File: config.mk
export PLATFORM = ihp-sg13g2
export DESIGN_NAME = lsu_tl_host
export DESIGN_NICKNAME = d
export VERILOG_FILES = /design/src/rtl/lsu_pkg.sv /design/src/rtl/lsu_load_align.sv /design/src/rtl/lsu_tl_host.sv
export SDC_FILE = /design/constraint.sdc
export NUM_CORES = 1
export LEC_CHECK = 0
export BUFFER_PORTS_ARGS = -buffer_cell sg13g2_buf_1
export CAP_MARGIN = 5
export CORE_UTILIZATION = 52
export DETAILED_ROUTE_END_ITERATION = 6
export HOLD_SLACK_MARGIN = 0.06
export MAX_ROUTING_LAYER = Metal4
export PLACE_DENSITY = 0.82
export SLEW_MARGIN = 20
export SYNTH_ARGS = -nofsm -noshare
export SYNTH_HDL_FRONTEND = slang
export SYNTH_SLANG_ARGS = --single-unit
File: constraint.sdc
create_clock -name clk -period 1.5 [get_ports clk]
set_input_delay 0.225 -clock clk [delete_from_list [all_inputs] [get_ports clk]]
set_output_delay 0.225 -clock clk [all_outputs]
set_load 0.02 [all_outputs]
File: src/rtl/lsu_pkg.sv
// Shared types for the LSU-to-TileLink host: bus opcodes, RV32I width codes, FSM states.
package lsu_pkg;
  localparam logic [2:0] TL_GET      = 3'b100;
  localparam logic [2:0] TL_PUT_FULL = 3'b000;
  localparam logic [2:0] TL_ACK      = 3'b000;
  localparam logic [2:0] TL_ACK_DATA = 3'b001;

  typedef enum logic [2:0] {
    F3_B  = 3'b000,
    F3_H  = 3'b001,
    F3_W  = 3'b010,
    F3_BU = 3'b100,
    F3_HU = 3'b101
  } funct3_e;

  typedef enum logic [2:0] {
    S_IDLE,
    S_GET,
    S_CAPT,
    S_PUT,
    S_DONE
  } state_e;
endpackage

File: src/rtl/lsu_load_align.sv
// Combinational load extract: picks the addressed byte/half of a bus word and sign/zero extends.
module lsu_load_align
  import lsu_pkg::*;
(
  input  logic [31:0] word_i,
  input  logic [1:0]  lane_i,
  input  logic [2:0]  funct3_i,
  output logic [31:0] data_o
);
  logic [7:0]  byte_sel;
  logic [15:0] half_sel;

  always_comb begin
    byte_sel = word_i[7:0];
    case (lane_i)
      2'd1:    byte_sel = word_i[15:8];
      2'd2:    byte_sel = word_i[23:16];
      2'd3:    byte_sel = word_i[31:24];
      default: byte_sel = word_i[7:0];
    endcase
    half_sel = lane_i[1] ? word_i[31:16] : word_i[15:0];

    case (funct3_i)
      F3_B:    data_o = {{24{byte_sel[7]}}, byte_sel};
      F3_BU:   data_o = {24'd0, byte_sel};
      F3_H:    data_o = {{16{half_sel[15]}}, half_sel};
      F3_HU:   data_o = {16'd0, half_sel};
      default: data_o = word_i;
    endcase
  end
endmodule

File: src/rtl/lsu_tl_host.sv
// LSU to TileLink-UL host: word GET/PUT_FULL, sub-word stores done as read-modify-write.
// Optional LSU_MISALIGN_TRAP_EN: trap misaligned half/word accesses instead of force-aligning.
module lsu_tl_host
  import lsu_pkg::*;
#(
  parameter int ADDR_W = 12,
  parameter int DATA_W = 32
) (
  input  logic              clk,
  input  logic              rst_n,
  input  logic              lsu_req_i,
  input  logic              lsu_we_i,
  input  logic [2:0]        lsu_funct3_i,
  input  logic [31:0]       lsu_addr_i,
  input  logic [DATA_W-1:0] lsu_wdata_i,
  output logic [DATA_W-1:0] lsu_rdata_o,
  output logic              lsu_done_o,
  output logic              lsu_stall_o,
  output logic              lsu_misalign_o,
  output logic              a_valid_o,
  output logic [ADDR_W-1:0] a_address_o,
  output logic [2:0]        a_opcode_o,
  output logic [DATA_W-1:0] a_data_o,
  output logic [1:0]        a_size_o,
  output logic [1:0]        a_mask_o,
  input  logic              d_valid_i,
  input  logic [2:0]        d_opcode_i,
  input  logic [1:0]        d_size_i,
  input  logic [DATA_W-1:0] d_data_i
);
  state_e            state_q, state_d;
  logic              we_q, we_d;
  logic [2:0]        f3_q, f3_d;
  logic [ADDR_W+1:0] addr_q, addr_d;
  logic [31:0]       data_q, data_d;
  logic [31:0]       rdata_q, rdata_d;
  logic [31:0]       load_data;
  logic [31:0]       merged;
  logic [ADDR_W+1:0] req_addr;
  logic              req_mis;
  logic              unused_d;

  assign req_addr = lsu_addr_i[ADDR_W+1:0];
  assign req_mis  = (lsu_funct3_i[1:0] == 2'b01 && req_addr[0]) ||
                    (lsu_funct3_i[1:0] == 2'b10 && req_addr[1:0] != 2'b00);

  // Response type/size are implied by the request; only d_valid and data matter here.
  assign unused_d = ^{d_opcode_i, d_size_i, TL_ACK, TL_ACK_DATA, lsu_addr_i[31:ADDR_W+2]};

  lsu_load_align u_align (
    .word_i   (d_data_i),
    .lane_i   (addr_q[1:0]),
    .funct3_i (f3_q),
    .data_o   (load_data)
  );

  always_comb begin
    merged = d_data_i;
    case (f3_q[1:0])
      2'b00: merged[8*addr_q[1:0] +: 8] = data_q[7:0];
      2'b01: merged[16*addr_q[1]  +: 16] = data_q[15:0];
      default: merged = data_q;
    endcase
  end

`ifdef LSU_MISALIGN_TRAP_EN
  logic mis_q, mis_d;
`endif

  always_comb begin
    state_d     = state_q;
    we_d        = we_q;
    f3_d        = f3_q;
    addr_d      = addr_q;
    data_d      = data_q;
    rdata_d     = rdata_q;
    a_valid_o   = 1'b0;
    a_opcode_o  = TL_GET;
    a_data_o    = '0;
    lsu_done_o  = 1'b0;
`ifdef LSU_MISALIGN_TRAP_EN
    mis_d       = mis_q;
`endif
    case (state_q)
      S_IDLE: if (lsu_req_i) begin
        we_d   = lsu_we_i;
        f3_d   = lsu_funct3_i;
        data_d = lsu_wdata_i;
`ifdef LSU_MISALIGN_TRAP_EN
        addr_d = req_addr;
        mis_d  = req_mis;
        if (req_mis)                                       state_d = S_DONE;
        else if (lsu_we_i && lsu_funct3_i[1:0] == 2'b10) state_d = S_PUT;
        else                                               state_d = S_GET;
`else
        addr_d = req_addr;
        if (req_mis) addr_d[1:0] = (lsu_funct3_i[1:0] == 2'b01) ? {req_addr[1], 1'b0} : 2'b00;
        if (lsu_we_i && lsu_funct3_i[1:0] == 2'b10) state_d = S_PUT;
        else                                        state_d = S_GET;
`endif
      end
      S_GET: begin
        a_valid_o  = 1'b1;
        a_opcode_o = TL_GET;
        if (d_valid_i) state_d = S_CAPT;
      end
      S_CAPT: begin
        if (we_q) begin
          data_d  = merged;
          state_d = S_PUT;
        end else begin
          rdata_d = load_data;
          state_d = S_DONE;
        end
      end
      S_PUT: begin
        a_valid_o  = 1'b1;
        a_opcode_o = TL_PUT_FULL;
        a_data_o   = data_q;
        if (d_valid_i) state_d = S_DONE;
      end
      S_DONE: begin
        lsu_done_o = 1'b1;
        state_d    = S_IDLE;
`ifdef LSU_MISALIGN_TRAP_EN
        mis_d      = 1'b0;
`endif
      end
      default: state_d = S_IDLE;
    endcase
  end

  always_ff @(posedge clk) begin
    if (!rst_n) begin
      state_q <= S_IDLE;
      we_q    <= 1'b0;
      f3_q    <= 3'd0;
      addr_q  <= '0;
      data_q  <= '0;
      rdata_q <= '0;
`ifdef LSU_MISALIGN_TRAP_EN
      mis_q   <= 1'b0;
`endif
    end else begin
      state_q <= state_d;
      we_q    <= we_d;
      f3_q    <= f3_d;
      addr_q  <= addr_d;
      data_q  <= data_d;
      rdata_q <= rdata_d;
`ifdef LSU_MISALIGN_TRAP_EN
      mis_q   <= mis_d;
`endif
    end
  end

`ifdef LSU_MISALIGN_TRAP_EN
  assign lsu_misalign_o = mis_q && (state_q == S_DONE);
`else
  assign lsu_misalign_o = 1'b0;
`endif

  assign lsu_rdata_o = rdata_q;
  assign lsu_stall_o = lsu_req_i && !lsu_done_o;
  assign a_address_o = addr_q[ADDR_W+1:2];
  assign a_size_o    = 2'b10;
  assign a_mask_o    = 2'b10;
endmodule

# Word level (Yosys, flattened, before mapping)
# Index checks and enable logic that the tools add are counted.
dict set report classes {
  addsub 2
  multipliers 0
  div_mod_pow 0
  order_cmp 0
  eq_ne 18
  n_shift 4
  mux 21
  bitwise_logic 1
  reduce_logical 16
}
# cell n
set ops {}
lappend ops {{32-bit case mux with 2 select lines} 2}
lappend ops {{32-bit case mux with 4 select lines} 1}
lappend ops {{32-bit 2-to-1 mux} 3}
lappend ops {{5-bit negator with 34-bit output} 2}
lappend ops {{32-bit bitwise mux} 2}
lappend ops {{16-bit by 34-bit variable shift with 32-bit output (first input constant)} 1}
lappend ops {{8-bit by 34-bit variable shift with 32-bit output (first input constant)} 1}
lappend ops {{16-bit by 34-bit indexed part select with 32-bit output} 1}
lappend ops {{8-bit by 34-bit indexed part select with 32-bit output} 1}
lappend ops {{8-bit case mux with 3 select lines} 1}
lappend ops {{16-bit 2-to-1 mux} 1}
lappend ops {{3-bit 2-to-1 mux} 5}
lappend ops {{3-bit case mux with 4 select lines} 1}
lappend ops {{3-bit == test (second input constant)} 3}
lappend ops {{2-bit inequality test (second input constant)} 4}
lappend ops {{2-bit by 1-bit == test with 1-bit output (second input constant)} 3}
lappend ops {{2-bit == test (second input constant)} 3}
lappend ops {{3-bit by 1-bit == test with 1-bit output (second input constant)} 2}
lappend ops {{3-bit by 2-bit == test with 1-bit output (second input constant)} 2}
lappend ops {{3-bit logical NOT} 2}
lappend ops {{2-bit 2-to-1 mux} 3}
lappend ops {{1-bit logical AND} 4}
lappend ops {{2-bit AND reduction} 2}
lappend ops {{4-bit AND reduction} 1}
lappend ops {{9 further kinds} 11}
dict set report word_totals {
  regBits 85
  latchBits 0
  mem_bits_rw 0
  mem_bits_ro 0
  in_bits 109
  elab_cells 68
  n_memories 0
}

# Logic depth before layout (Yosys ltp)
# Gate-level depths: netlist of the first run.
dict set report logic_depth {
  ltp_word 6
  depth_mapped 9
  depth_no_buf 5
}

# Hierarchy
# A second synthesis of the first run with hierarchy kept.
dict set report unflattened {
  cells_unflattened 614
  hier_area_um2 9976.6
}
# mod instances cells_per_inst area_each_um2
set modules_own_cells {}
lappend modules_own_cells {lsu_tl_host 1 510 8758.1}
lappend modules_own_cells {lsu_load_align 1 104 1218.5}

# Worst setup path after synthesis of the first run
# Ideal clock, no wire load.
dict set report synth_path {
  kind {reg-to-output}
  startpoint {register state_q[0]}
  endpoint {output a_data_o[22]}
  arrival_ps 972
  setup_slack_ps 303
  path_stages_with_launch 6
  path_cell_list {dfrbpq_1 nor2b_1 and2_1 buf_1 buf_1 and2_1}
}
dict set report synth_via {
  elab_chain_len 2
}
# element line_no
set synth_lines {}
lappend synth_lines {{start: declaration} lsu_tl_host.sv:31} ;# state_e state_q, state_d;
lappend synth_lines {{start signal: assignment} lsu_tl_host.sv:145} ;# state_q <= state_d;
lappend synth_lines {{3-bit by 2-bit == test with 1-bit output} lsu_tl_host.sv:84} ;# case (state_q)
lappend synth_lines {{32-bit 2-to-1 mux} lsu_tl_host.sv:84}
lappend synth_lines {{end: declaration} lsu_tl_host.sv:23} ;# output logic [DATA_W-1:0] a_data_o,
# No other way between the ends.

# Worst setup path in the final report of the first run
dict set report layout_path {
  startpoint {register state_q[0]}
  endpoint {output a_data_o[0]}
}
# The elaborated chain is that of the path after synthesis.

==> reports/results.txt, run 1 <==
maximum buffer depth of the clock tree -> 2
max-cap violation count -> 0
mean instance size in the synthesized netlist -> 15.2 sq um
Setup CP Type -> reg -> out
CORE AREA -> 17700 sq um
wire length of the first global-routing pass -> 35.9 mm
R2R Path Start -> state_q[0]
HPWL after detailed placement -> 20.0 mm
most used cell along the critical path -> buf_1
worst path arrival time -> 1.20 ns
number of failing hold endpoints at the final stage -> 0
overall fraction of global-route tracks in use -> 15.6%
Num Clock Sinks -> 85
CTS Root Buffer Type -> buf_4
slew of the pin with the lowest slew margin -> 0.369 ns
total number of vias -> 5217
maximum net fanout on the critical path -> 4
most crowded layer after global routing -> Metal2
pin count of the biggest net entering global routing -> 17
Slowest cell on crit path -> dfrbpq_2
Final Cycle Share -> 94.9%
Die Ht -> 169 microns
final net count -> 999
Worst Skew -> 0.00800 ns
count of cell instances traversed by the critical path -> 5
Boundary Pins -> 196
setup repair after global routing missed its margin -> yes
Row Count -> 35
total gr overflow -> 0
Min-Delay Path Class -> in -> reg
max-slew violation count -> 0
wl on Metal2 -> 11.9 mm
Antenna Violating Nets Remaining -> 0
number of standard cells after synthesis -> 615
final number of setup-violating endpoints -> 0
maximum vdd ir drop -> 14.8 mV
hold path startpoint -> lsu_wdata_i[26]
violated checks -> max-fanout violations
Detailed Routing Iterations Pass 1 -> 5
cells taking the most area after synthesis -> dfrbpq_1 44%, a21oi_1 6.8%, o21ai_1 6.7%, and2_1 6.4%, mux2_1 4.8%
Cells on Worst Hold Path -> 3
area share of the largest cell type after synthesis -> 44.5%
FF+latch count, synth -> 85
Metal3 routing resource usage after global routing -> 17.8%
most common library cells after synthesis -> 85 x dfrbpq_1, 70 x a21oi_1, 69 x o21ai_1
number of buffers inserted by port buffering -> 165
leak pwr -> 0.440 uW
Finished Core Util -> 65.3%
Diodes inserted -> 0
start point of the critical path -> state_q[0]
routed wire length on Metal3 -> 10.8 mm
non-filler instance count after layout -> 899
relative area change from synthesis to final layout -> 23.5%
number of buffer and inverter instances along the worst setup path -> 2
overall die width -> 169 microns
average wire per cell in the routed design -> 26.7 microns
Metal2 layer usage reported by global route -> 27.9%
post-detailed-route via-to-cell ratio -> 5.80
routed length on Metal4 -> 1.36 mm
total power per unit cell area -> 727 nW/um^2
clock slew at reported path FFs -> 0.04 ns
capture point of the worst path -> a_data_o[0]
post-placement cell count -> 867
type of element launching the critical path -> register
part of the Yosys area used for sequential elements -> 44.5%
predominant post-synthesis flop cell -> dfrbpq_1
top cell type by total area after synthesis -> dfrbpq_1
critical path, cell by cell -> nor2b_2, and2_2, buf_1, and2_1, buf_1
GP Congestion -> 0.716
clock insertion delay at the later pin of the skew report -> 0.34 ns
wire length after detailed routing -> 24.0 mm
Reg2Reg Capture Point -> data_q[11]
max-fanout violation count -> 1
largest stage delay on the critical path -> 0.20 ns
effective utilization at floorplan -> 52.8%
Fmax -> 703 MHz
Final Hold Slack -> 0.104 ns
required time worst endpoint -> 1.27 ns
vias in the first global route -> 5198
DRC -> 0
post-layout minimum cycle time -> 1.42 ns
number of buffers inserted during clock tree synthesis -> 17
H-tree depth -> 4
Well Taps -> 0
summed instance area of the synthesized netlist -> 9360 sq um
Metal4 track utilization from global routing -> 0.318%
clock tree from TritonCTS -> done
DRC violation total after the first TritonRoute iteration -> 495
outcome -> finished, violations left
flop2flop setup slack -> 0.09 ns
library cells used by synthesis -> 29
dominant cell by count in the synthesized netlist -> dfrbpq_1
depth of the worst register-to-register path -> 8
Crit. End Element -> output port
share of final-layout standard cells stronger than drive strength 1 -> 6.79%
Die Footprint -> 28600 sq um
worst max-slew margin expressed relative to the limit -> 85.3%
antenna violations before repair -> 0
count of warnings emitted by yosys -> 1
gate family responsible for the most delay along the worst path -> simple AND/OR/NAND/NOR gates
==> registers in the layout, indices dropped and copies added, names as in the netlist <==
register / cells
data_q: 32
lsu_rdata_o: 32
addr_q: 14
f3_q: 3
state_q: 3
we_q: 1
==> how the worst min path moves through the flow <==
stage	end	slack [ns]
final	data_q[26]	0.10
after global routing	data_q[26]	0.10
after CTS	data_q[26]	0.09
after detailed placement	data_q[11]	0.32
after global placement	lsu_rdata_o[7]	0.32
after floorplan	data_q[14]	0.30
==> repair_timing <==
item,CTS,global route
setup buffers,1,3
resized for setup,3,8
pin swaps,0,0
endpoints found under the setup margin,30,28
hold buffers,0,0
==> placed cells by master, fill, tap and decap left out, types with 2 or more instances in the layout <==
cell type,count
nand2b_1,23
nor3_1,18
a22oi_1,9
nor2b_2,3
or2_1,3
buf_1,221
tiehi,87
nand3_1,8
nand2_2,9
o21ai_1,69
a21oi_1,70
a21o_1,15
nor2_1,24
and2_1,65
nand2_1,52
buf_2,16
buf_8,17
tielo,5
mux2_1,25
dfrbpq_1,84
buf_4,2
nor2_2,2
a221oi_1,26
nand3b_1,2
nor2b_1,10
inv_1,21
a21oi_2,9
==> per-layer routing <==
layer | part of all wire [%] | vias up
Metal2 | 50 | 2352
Metal5 | 0 | -
Metal1 | - | 2645
Metal3 | 45 | 220
Metal4 | 5.7 | 0
==> layout make-up <==
cell class | instances | area, sq um
Inverter | 10 | 54.4
Tie cell | 92 | 668
Clock buffer | 17 | 392
Timing Repair Buffer | 239 | 1790
Multi-Input combinational cell | 445 | 4440
Fill cell | 914 | 6150
Sequential cell | 85 | 4170
Clock inverter | 11 | 59.9
==> where the power goes <==
group / switching, uW / internal [uW]
Sequential: 309 / 4000
Clock: 616 / 826
Combinational: 1640 / 1010
==> cell families after synthesis <==
group / synth area share [%]
mux: 4.85
other cells: 0.155
simple gates: 20.5
flops: 44.5
compound gates: 22.0
buf+inv: 8.04
==> worst reg2reg max path: cells and delay by family (launching register included) <==
| kind | cells | stage delay (ns) |
|---|---|---|
| DFF | 1 | 0.19 |
| buffers and inverters | 3 | 0.42 |
| AOI/OAI and AO/OA | 2 | 0.30 |
| and+or+nand+nor | 3 | 0.39 |
==> metrics by stage <==
step | area [sq um] | TNS (ns) | total power, uW | setup slack (ns)
2_1_floorplan | 10000 | 0 | 6210 | 0.303
3_3_place_gp | 11100 | 0 | 6810 | 0.222
3_5_place_dp | 11100 | 0 | 6910 | 0.158
4_1_cts | 11500 | 0 | 8370 | 0.00860
5_1_grt | 11600 | -0.0667 | 8820 | -0.0127
6_report | 11600 | 0 | 8400 | 0.0772
(Power assumes the default switching activity.)
==> inputs of run 2 (changes only) <==
BUFFER_PORTS_ARGS = unset   (was -buffer_cell sg13g2_buf_1)
CORE_UTILIZATION = 62   (was 52)
DONT_BUFFER_PORTS = 1   (was unset)
GPL_TIMING_DRIVEN = 0   (was unset)
PLACE_DENSITY = 0.81   (was 0.82)
==> reports/results.txt, run 2 (synthesis results as in run 1) <==
pre-CTS worst setup slack -> -0.150 ns (-0.308 ns)
maximum vdd ir drop -> 17.9 mV (+21%)
wire length after detailed routing -> 25.3 mm (+5.2%)
commonest non-fill, non-tap cells in the layout -> 87 x tiehi, 83 x dfrbpq_1, 70 x a21oi_1, 69 x o21ai_1, 66 x buf_1
Diodes inserted -> 0 (unchanged)
GP Congestion -> 0.692 (-3.3%)
total number of vias -> 5105 (-2.1%)
Die Footprint -> 24900 sq um (-13%)
non-filler instance count after layout -> 811 (-9.8%)
vias in the first global route -> 4928 (-5.2%)
routed length on Metal4 -> 1.88 mm (+38%)
number of buffer and inverter instances along the worst setup path -> 3 (+1)
placed cell area -> 10300 sq um (-6.8%)
DRC -> 0 (unchanged)
wl on Metal2 -> 12.2 mm (+2.0%)
final number of setup-violating endpoints -> 0 (unchanged)
depth of the worst register-to-register path -> 10 (+2)
slew of the pin with the lowest slew margin -> 0.337 ns (-0.0324 ns)
overall die width -> 158 microns (-6.7%)
Fmax -> 685 MHz (-2.5%)
Row Count -> 32 (-8.6%)
Die Ht -> 158 microns (-6.7%)
Cells on Worst Hold Path -> 2 (-1)
clock tree from TritonCTS -> done
count of cell instances traversed by the critical path -> 6 (+1)
Filler Cell Count -> 618 (-32%)
relative area change from synthesis to final layout -> 24.1%
violated checks -> max-fanout violations
CTS Root Buffer Type -> buf_4
final net count -> 911 (-8.8%)
HPWL after detailed placement -> 20.1 mm (+0.32%)
routed wire length on Metal3 -> 11.2 mm (+4.5%)
Antenna Violating Nets Remaining -> 0 (unchanged)
Crit. End Element -> output port
total power per unit cell area -> 746 nW/um^2 (+2.7%)
Boundary Pins -> 196 (unchanged)
required time worst endpoint -> 1.27 ns (about the same)
Setup CP Type -> reg -> out
clock slew at reported path FFs -> 0.03 ns (about the same)
max-slew violation count -> 0 (unchanged)
setup repair after global routing missed its margin -> yes
pin count of the biggest net entering global routing -> 17 (unchanged)
critical path, cell by cell -> nor2b_2, and2_2, buf_8, buf_8, buf_16, and2_2
total gr overflow -> 0 (unchanged)
effective utilization at floorplan -> 63.2% (+10 points)
Worst Skew -> 0.00389 ns (-0.00411 ns)
number of buffers inserted by port buffering -> 0 (-100%)
overall fraction of global-route tracks in use -> 18.7% (+3.1 points)
maximum net fanout on the critical path -> 8 (+4)
CORE AREA -> 14800 sq um (-16%)
worst max-slew margin expressed relative to the limit -> 86.6% (+1.3 points)
Min-Delay Path Class -> in -> reg
post-placement cell count -> 745 (-14%)
power after layout -> 8670 uW (+3.1%)
Num Clock Sinks -> 85 (unchanged)
number of buffers inserted during clock tree synthesis -> 17 (unchanged)
final critical-path setup slack -> 0.0409 ns (-0.0364 ns)
Well Taps -> 0 (unchanged)
DRC violation total after the first TritonRoute iteration -> 430 (-13%)
max-cap violation count -> 0 (unchanged)
worst path arrival time -> 1.23 ns (+0.03 ns)
post-detailed-route via-to-cell ratio -> 6.29 (+8.5%)
Slowest cell on crit path -> dfrbpq_2
wire length of the first global-routing pass -> 36.6 mm (+1.9%)
post-layout minimum cycle time -> 1.46 ns (+0.0364 ns)
Final Cycle Share -> 97.3% (+2.4 points)
average wire per cell in the routed design -> 31.2 microns (+17%)
largest stage delay on the critical path -> 0.19 ns (about the same)
Detailed Routing Iterations Pass 1 -> 5 (unchanged)
post-route cell area -> 11600 sq um (+0.44%)
most frequent standard cell in the layout excluding fill and tap cells -> tiehi
share of final-layout standard cells stronger than drive strength 1 -> 16.0% (+9.2 points)
leak pwr -> 0.282 uW (-36%)
max-fanout violation count -> 1 (unchanged)
number of failing hold endpoints at the final stage -> 0 (unchanged)
gate family responsible for the most delay along the worst path -> simple AND/OR/NAND/NOR gates
H-tree depth -> 4 (unchanged)
outcome -> finished, violations left
antenna violations before repair -> 0 (unchanged)
clock insertion delay at the later pin of the skew report -> 0.34 ns (about the same)
type of element launching the critical path -> register
maximum buffer depth of the clock tree -> 2 (unchanged)
==> run 2: cell count changes in the layout (fill, tap and decap cells not counted), sizes merged <==
cell and delta:
buf -118, dlygate4sd3 +30
==> run 2: final cells by class <==
class                      count  area [sq um]  area share [%]
multi-input combinational    445          4490            38.7
sequential                    85          4170            35.9
timing repair buffer          80          1050            9.00
buffer                        71           731            6.30
tie                           92           668            5.75
clock buffer                  17           392            3.37
clock inverter                11          59.9           0.516
inverter                      10          56.2           0.484
==> run 2: final timing paths <==
path                            startpoint           end  slack [ns]
worst max-delay path            state_q[0]  a_data_o[28]        0.04
worst min-delay path              lsu_we_i          we_q        0.08
worst max register to register  state_q[0]    data_q[19]        0.05
worst min register to register  data_q[11]    data_q[11]        0.33
==> run 2: repair_timing <==
| item | CTS | global route |
|---|---|---|
| resized for setup | 47 | 29 |
| pin swaps | 2 | 7 |
| endpoints found under the setup margin | 79 | 87 |
| endpoints found under the hold margin | 28 | 2 |
| hold buffers | 28 | 2 |
| setup buffers | 4 | 4 |
==> run 2: routing by layer <==
layer | share of wire [%] | global-route usage (%) | vias to the layer above
Metal1 | - | - | 2464
Metal2 | 48 | 33.7 | 2365
Metal3 | 44 | 21.1 | 276
Metal4 | 7.4 | 0.589 | 0
Metal5 | 0 | - | -
==> run 2: power breakdown <==
part           total [uW]  internal (uW)  switching, uW
clock network        1450            827            620
registers            4510           4000            509
logic                2710           1240           1460
total                8670           6070           2590
==> run 2: stage by stage <==
stage | setup TNS (ns) | utilization, % | hold WS [ns]
6_report | 0 | 78.4 | 0.0818
2_1_floorplan | 0 | - | 0.301
3_3_place_gp | 0 | 67.6 | 0.317
4_1_cts | 0 | 76.8 | 0.0662
5_1_grt | -0.291 | 78.4 | 0.0609
3_5_place_dp | -3.15 | 69.6 | 0.315
==> run 2: worst register-to-register path, stage delays in order (launching register included) <==
cell and delay, ns:
dfrbpq_2 0.19, buf_2 0.10, nor2_2 0.08, nand2_1 0.07
buf_4 0.08, buf_4 0.11, buf_1 0.11, buf_2 0.13
a221oi_1 0.24, o21ai_1 0.12, and2_1 0.10
==> inputs of run 3 (changes only) <==
PLACE_DENSITY = 0.8   (was 0.81)
SYNTH_HIERARCHICAL = 1   (was unset)
==> reports/results.txt, run 3 <==
multi-input combinational cell area -> 4890 sq um (+8.7%)
average wire per cell in the routed design -> 32.6 microns (+4.5%)
wire length of the first global-routing pass -> 37.8 mm (+3.2%)
power after layout -> 6840 uW (-21%)
sequential share of power -> 53.8% (+1.7 points)
Worst Skew -> 0.0104 ns (+0.00651 ns)
CORE AREA -> 15700 sq um (+6.4%)
HPWL after detailed placement -> 20.8 mm (+3.5%)
Boundary Pins -> 196 (unchanged)
hold path startpoint -> lsu_wdata_i[26]
maximum vdd ir drop -> 6.54 mV (-63%)
hold-critical path endpoint -> data_q[26]
H-tree depth -> 4 (unchanged)
maximum buffer depth of the clock tree -> 2 (unchanged)
number of standard cells after synthesis -> 614 (-0.16%)
top cell type by total area after synthesis -> dfrbpq_1
type of element launching the critical path -> register
worst path arrival time -> 1.29 ns (+0.06 ns)
relative area change from synthesis to final layout -> 22.7%
clock tree from TritonCTS -> done
mean instance size in the synthesized netlist -> 16.2 sq um (+6.7%)
internal cell power -> 5170 uW (-15%)
total power per unit cell area -> 559 nW/um^2 (-25%)
part of the total power dissipated in the clock network -> 21.6% (+4.9 points)
library cells used by synthesis -> 32 (+10%)
required time worst endpoint -> 1.27 ns (about the same)
final net count -> 909 (-0.22%)
part of the Yosys area used for sequential elements -> 41.7% (-2.7 points)
Die Footprint -> 26200 sq um (+5.1%)
P_sw -> 1670 uW (-36%)
total gr overflow -> 0 (unchanged)
number of buffers inserted by port buffering -> 0 (unchanged)
xor/xnor cell area share of the yosys netlist -> 0% (unchanged)
CTS Root Buffer Type -> buf_4
setup repair after global routing missed its margin -> yes
Detailed Routing Iterations Pass 1 -> 4 (-1)
flop2flop setup slack -> 0.03 ns (-0.02 ns)
overall fraction of global-route tracks in use -> 18.3% (-0.42 points)
GP Congestion -> 0.754 (+9.0%)
Diodes inserted -> 0 (unchanged)
Filler Cell Count -> 650 (+5.2%)
Min-Delay Path Class -> in -> reg
most frequent standard cell in the layout excluding fill and tap cells -> tiehi
antenna violations before repair -> 0 (unchanged)
dominant combinational cell family by area after synthesis -> simple AND/OR/NAND/NOR gates
DRC violation total after the first TritonRoute iteration -> 448 (+4.2%)
violated checks -> max-fanout violations, negative setup slack
pin count of the biggest net entering global routing -> 17 (unchanged)
Well Taps -> 0 (unchanged)
summed instance area of the synthesized netlist -> 9980 sq um (+6.6%)
share of synthesized area spent on multiplexers -> 12.2% (+7.4 points)
Crit. End Element -> output port
final number of setup-violating endpoints -> 15 (+15)
Final Hold Slack -> 0.0828 ns (+0.000991 ns)
vias in the first global route -> 5014 (+1.7%)
Antenna Violating Nets Remaining -> 0 (unchanged)
commonest non-fill, non-tap cells in the layout -> 87 x tiehi, 82 x dfrbpq_1, 64 x buf_1, 63 x mux2_1, 59 x o21ai_1
total number of vias -> 5208 (+2.0%)
simple-gate area share of the yosys netlist -> 20.4% (-0.099 points)
Total Negative Setup Slacks -> -0.0896 ns (-0.0896 ns)
maximum net fanout on the critical path -> 8 (unchanged)
Die Ht -> 162 microns (+2.5%)
count of warnings emitted by yosys -> 4 (+3)
share of final-layout standard cells stronger than drive strength 1 -> 15.5% (-0.58 points)
cells taking the most area after synthesis -> dfrbpq_1 42%, mux2_1 11%, and2_1 7.7%, o21ai_1 5.4%, a21o_1 3.2%
Logic pwr share -> 24.5% (-6.7 points)
FF+latch count, synth -> 85 (unchanged)
Cells on Worst Hold Path -> 2 (unchanged)
leak pwr -> 0.315 uW (+12%)
Reg2Reg Capture Point -> data_q[26]
post-layout minimum cycle time -> 1.51 ns (+0.0537 ns)
clock insertion delay at the later pin of the skew report -> 0.35 ns (about the same)
register area -> 4170 sq um (about the same)
area share of the largest cell type after synthesis -> 41.7% (-2.7 points)
R2R Path Start -> state_q[0]
post-detailed-route via-to-cell ratio -> 6.44 (+2.3%)
Row Count -> 33 (+3.1%)
complex-gate fraction of the synthesized area -> 15.7% (-6.3 points)
effective utilization at floorplan -> 63.4% (+0.12 points)
final critical-path setup slack -> -0.0129 ns (-0.0537 ns)
most common library cells after synthesis -> 85 x and2_1, 85 x dfrbpq_1, 63 x mux2_1
Final Cycle Share -> 101% (+3.6 points)
wire length after detailed routing -> 26.4 mm (+4.2%)
predominant post-synthesis flop cell -> dfrbpq_1
max-slew violation count -> 0 (unchanged)
Fmax -> 661 MHz (-3.6%)
number of buffers inserted during clock tree synthesis -> 17 (unchanged)
Num Clock Sinks -> 85 (unchanged)
Setup CP Type -> reg -> out
sw frac -> 24.4% (-5.5 points)
DRC -> 0 (unchanged)
depth of the worst register-to-register path -> 12 (+2)
outcome -> finished, violations left
overall die width -> 162 microns (+2.5%)
worst max-slew margin expressed relative to the limit -> 90.4% (+3.8 points)
max-cap violation count -> 0 (unchanged)
number of failing hold endpoints at the final stage -> 0 (unchanged)
max-fanout violation count -> 1 (unchanged)
slew of the pin with the lowest slew margin -> 0.241 ns (-0.0957 ns)
clock slew at reported path FFs -> 0.04 ns (about the same)
run 3: cell count changes in the layout (fill, tap and decap cells not counted), sizes merged, moves of 10 or more:
cell,change
and2,+19
a21o,+10
a22oi,+13
nand3,+19
nor2,+11
nand2,-49
a21oi,-45
a221oi,-16
mux2,+38
o21ai,-10
run 3: worst max path at each step:
| stage | endpoint | slack, ns | startpoint | depth (start not counted) |
|---|---|---|---|---|
| final | a_data_o[1] | -0.01 | state_q[0] | 6 |
| after global routing | a_data_o[2] | -0.09 | state_q[0] | 6 |
| after CTS | a_data_o[1] | -0.06 | state_q[0] | 6 |
| after detailed placement | data_q[26] | -0.06 | state_q[0] | 11 |
| after global placement | a_data_o[1] | 0.06 | state_q[0] | 6 |
| after floorplan | a_data_o[10] | 0.29 | state_q[0] | 6 |
run 3: per-stage QoR:
stage                     setup slack [ns]  util (%)  area, sq um  std cells
after global placement              0.0645      67.5        10600        704
after floorplan                      0.289         -        10600        704
after global routing               -0.0854      77.8        12200        809
after detailed placement           -0.0649      69.3        10900        743
after CTS                          -0.0621      74.3        11700        788
final                              -0.0129      77.8        12200        809
run 3: area by class of cell:
cell class	count	area share (%)
multi-input combinational	442	39.9
sequential	85	34.0
timing repair buffer	78	8.59
buffer	74	7.84
tie	92	5.45
clock buffer	17	3.20
clock inverter	11	0.489
inverter	10	0.474
run 3: cell families (layout without fill, tap and decap cells):
logic type,count (synthesis),in the layout
and+or+nand+nor,227,227
AOI/OAI and AO/OA,150,150
buffers and inverters,85,190
other,2,92
DFF,85,85
muxes,65,65
run 3: worst max-delay path, stage by stage (launching register included):
cell and delay [ns]:
dfrbpq_1 0.19, buf_8 0.08, nor2b_2 0.16, and2_2 0.20, buf_8 0.11, buf_16 0.07, and2_2 0.14
run 3: what timing repair did:
| action | 4_1_cts | 5_1_grt |
|---|---|---|
| setup buffers | 1 | 8 |
| gates resized for setup | 26 | 53 |
| endpoints found under the hold margin | 17 | 12 |
| pin swaps | 9 | 9 |
| hold buffers | 17 | 12 |
| endpoints found under the setup margin | 46 | 81 |
run 3: power by group through the flow:
stage	combinational, uW	sequential [uW]	clock [uW]
after floorplan	1170	3650	0
after global placement	1380	3710	0
after detailed placement	1490	3710	0
after CTS	1540	3680	1480
after global routing	1800	3710	1580
final	1680	3680	1480
run 3: per-layer routing:
metal,routed length [microns],up-vias,global-route usage [%]
Metal5,0,-,-
Metal4,2130,0,1.06
Metal3,11000,329,19.9
Metal2,13200,2414,33.4
Metal1,-,2465,-
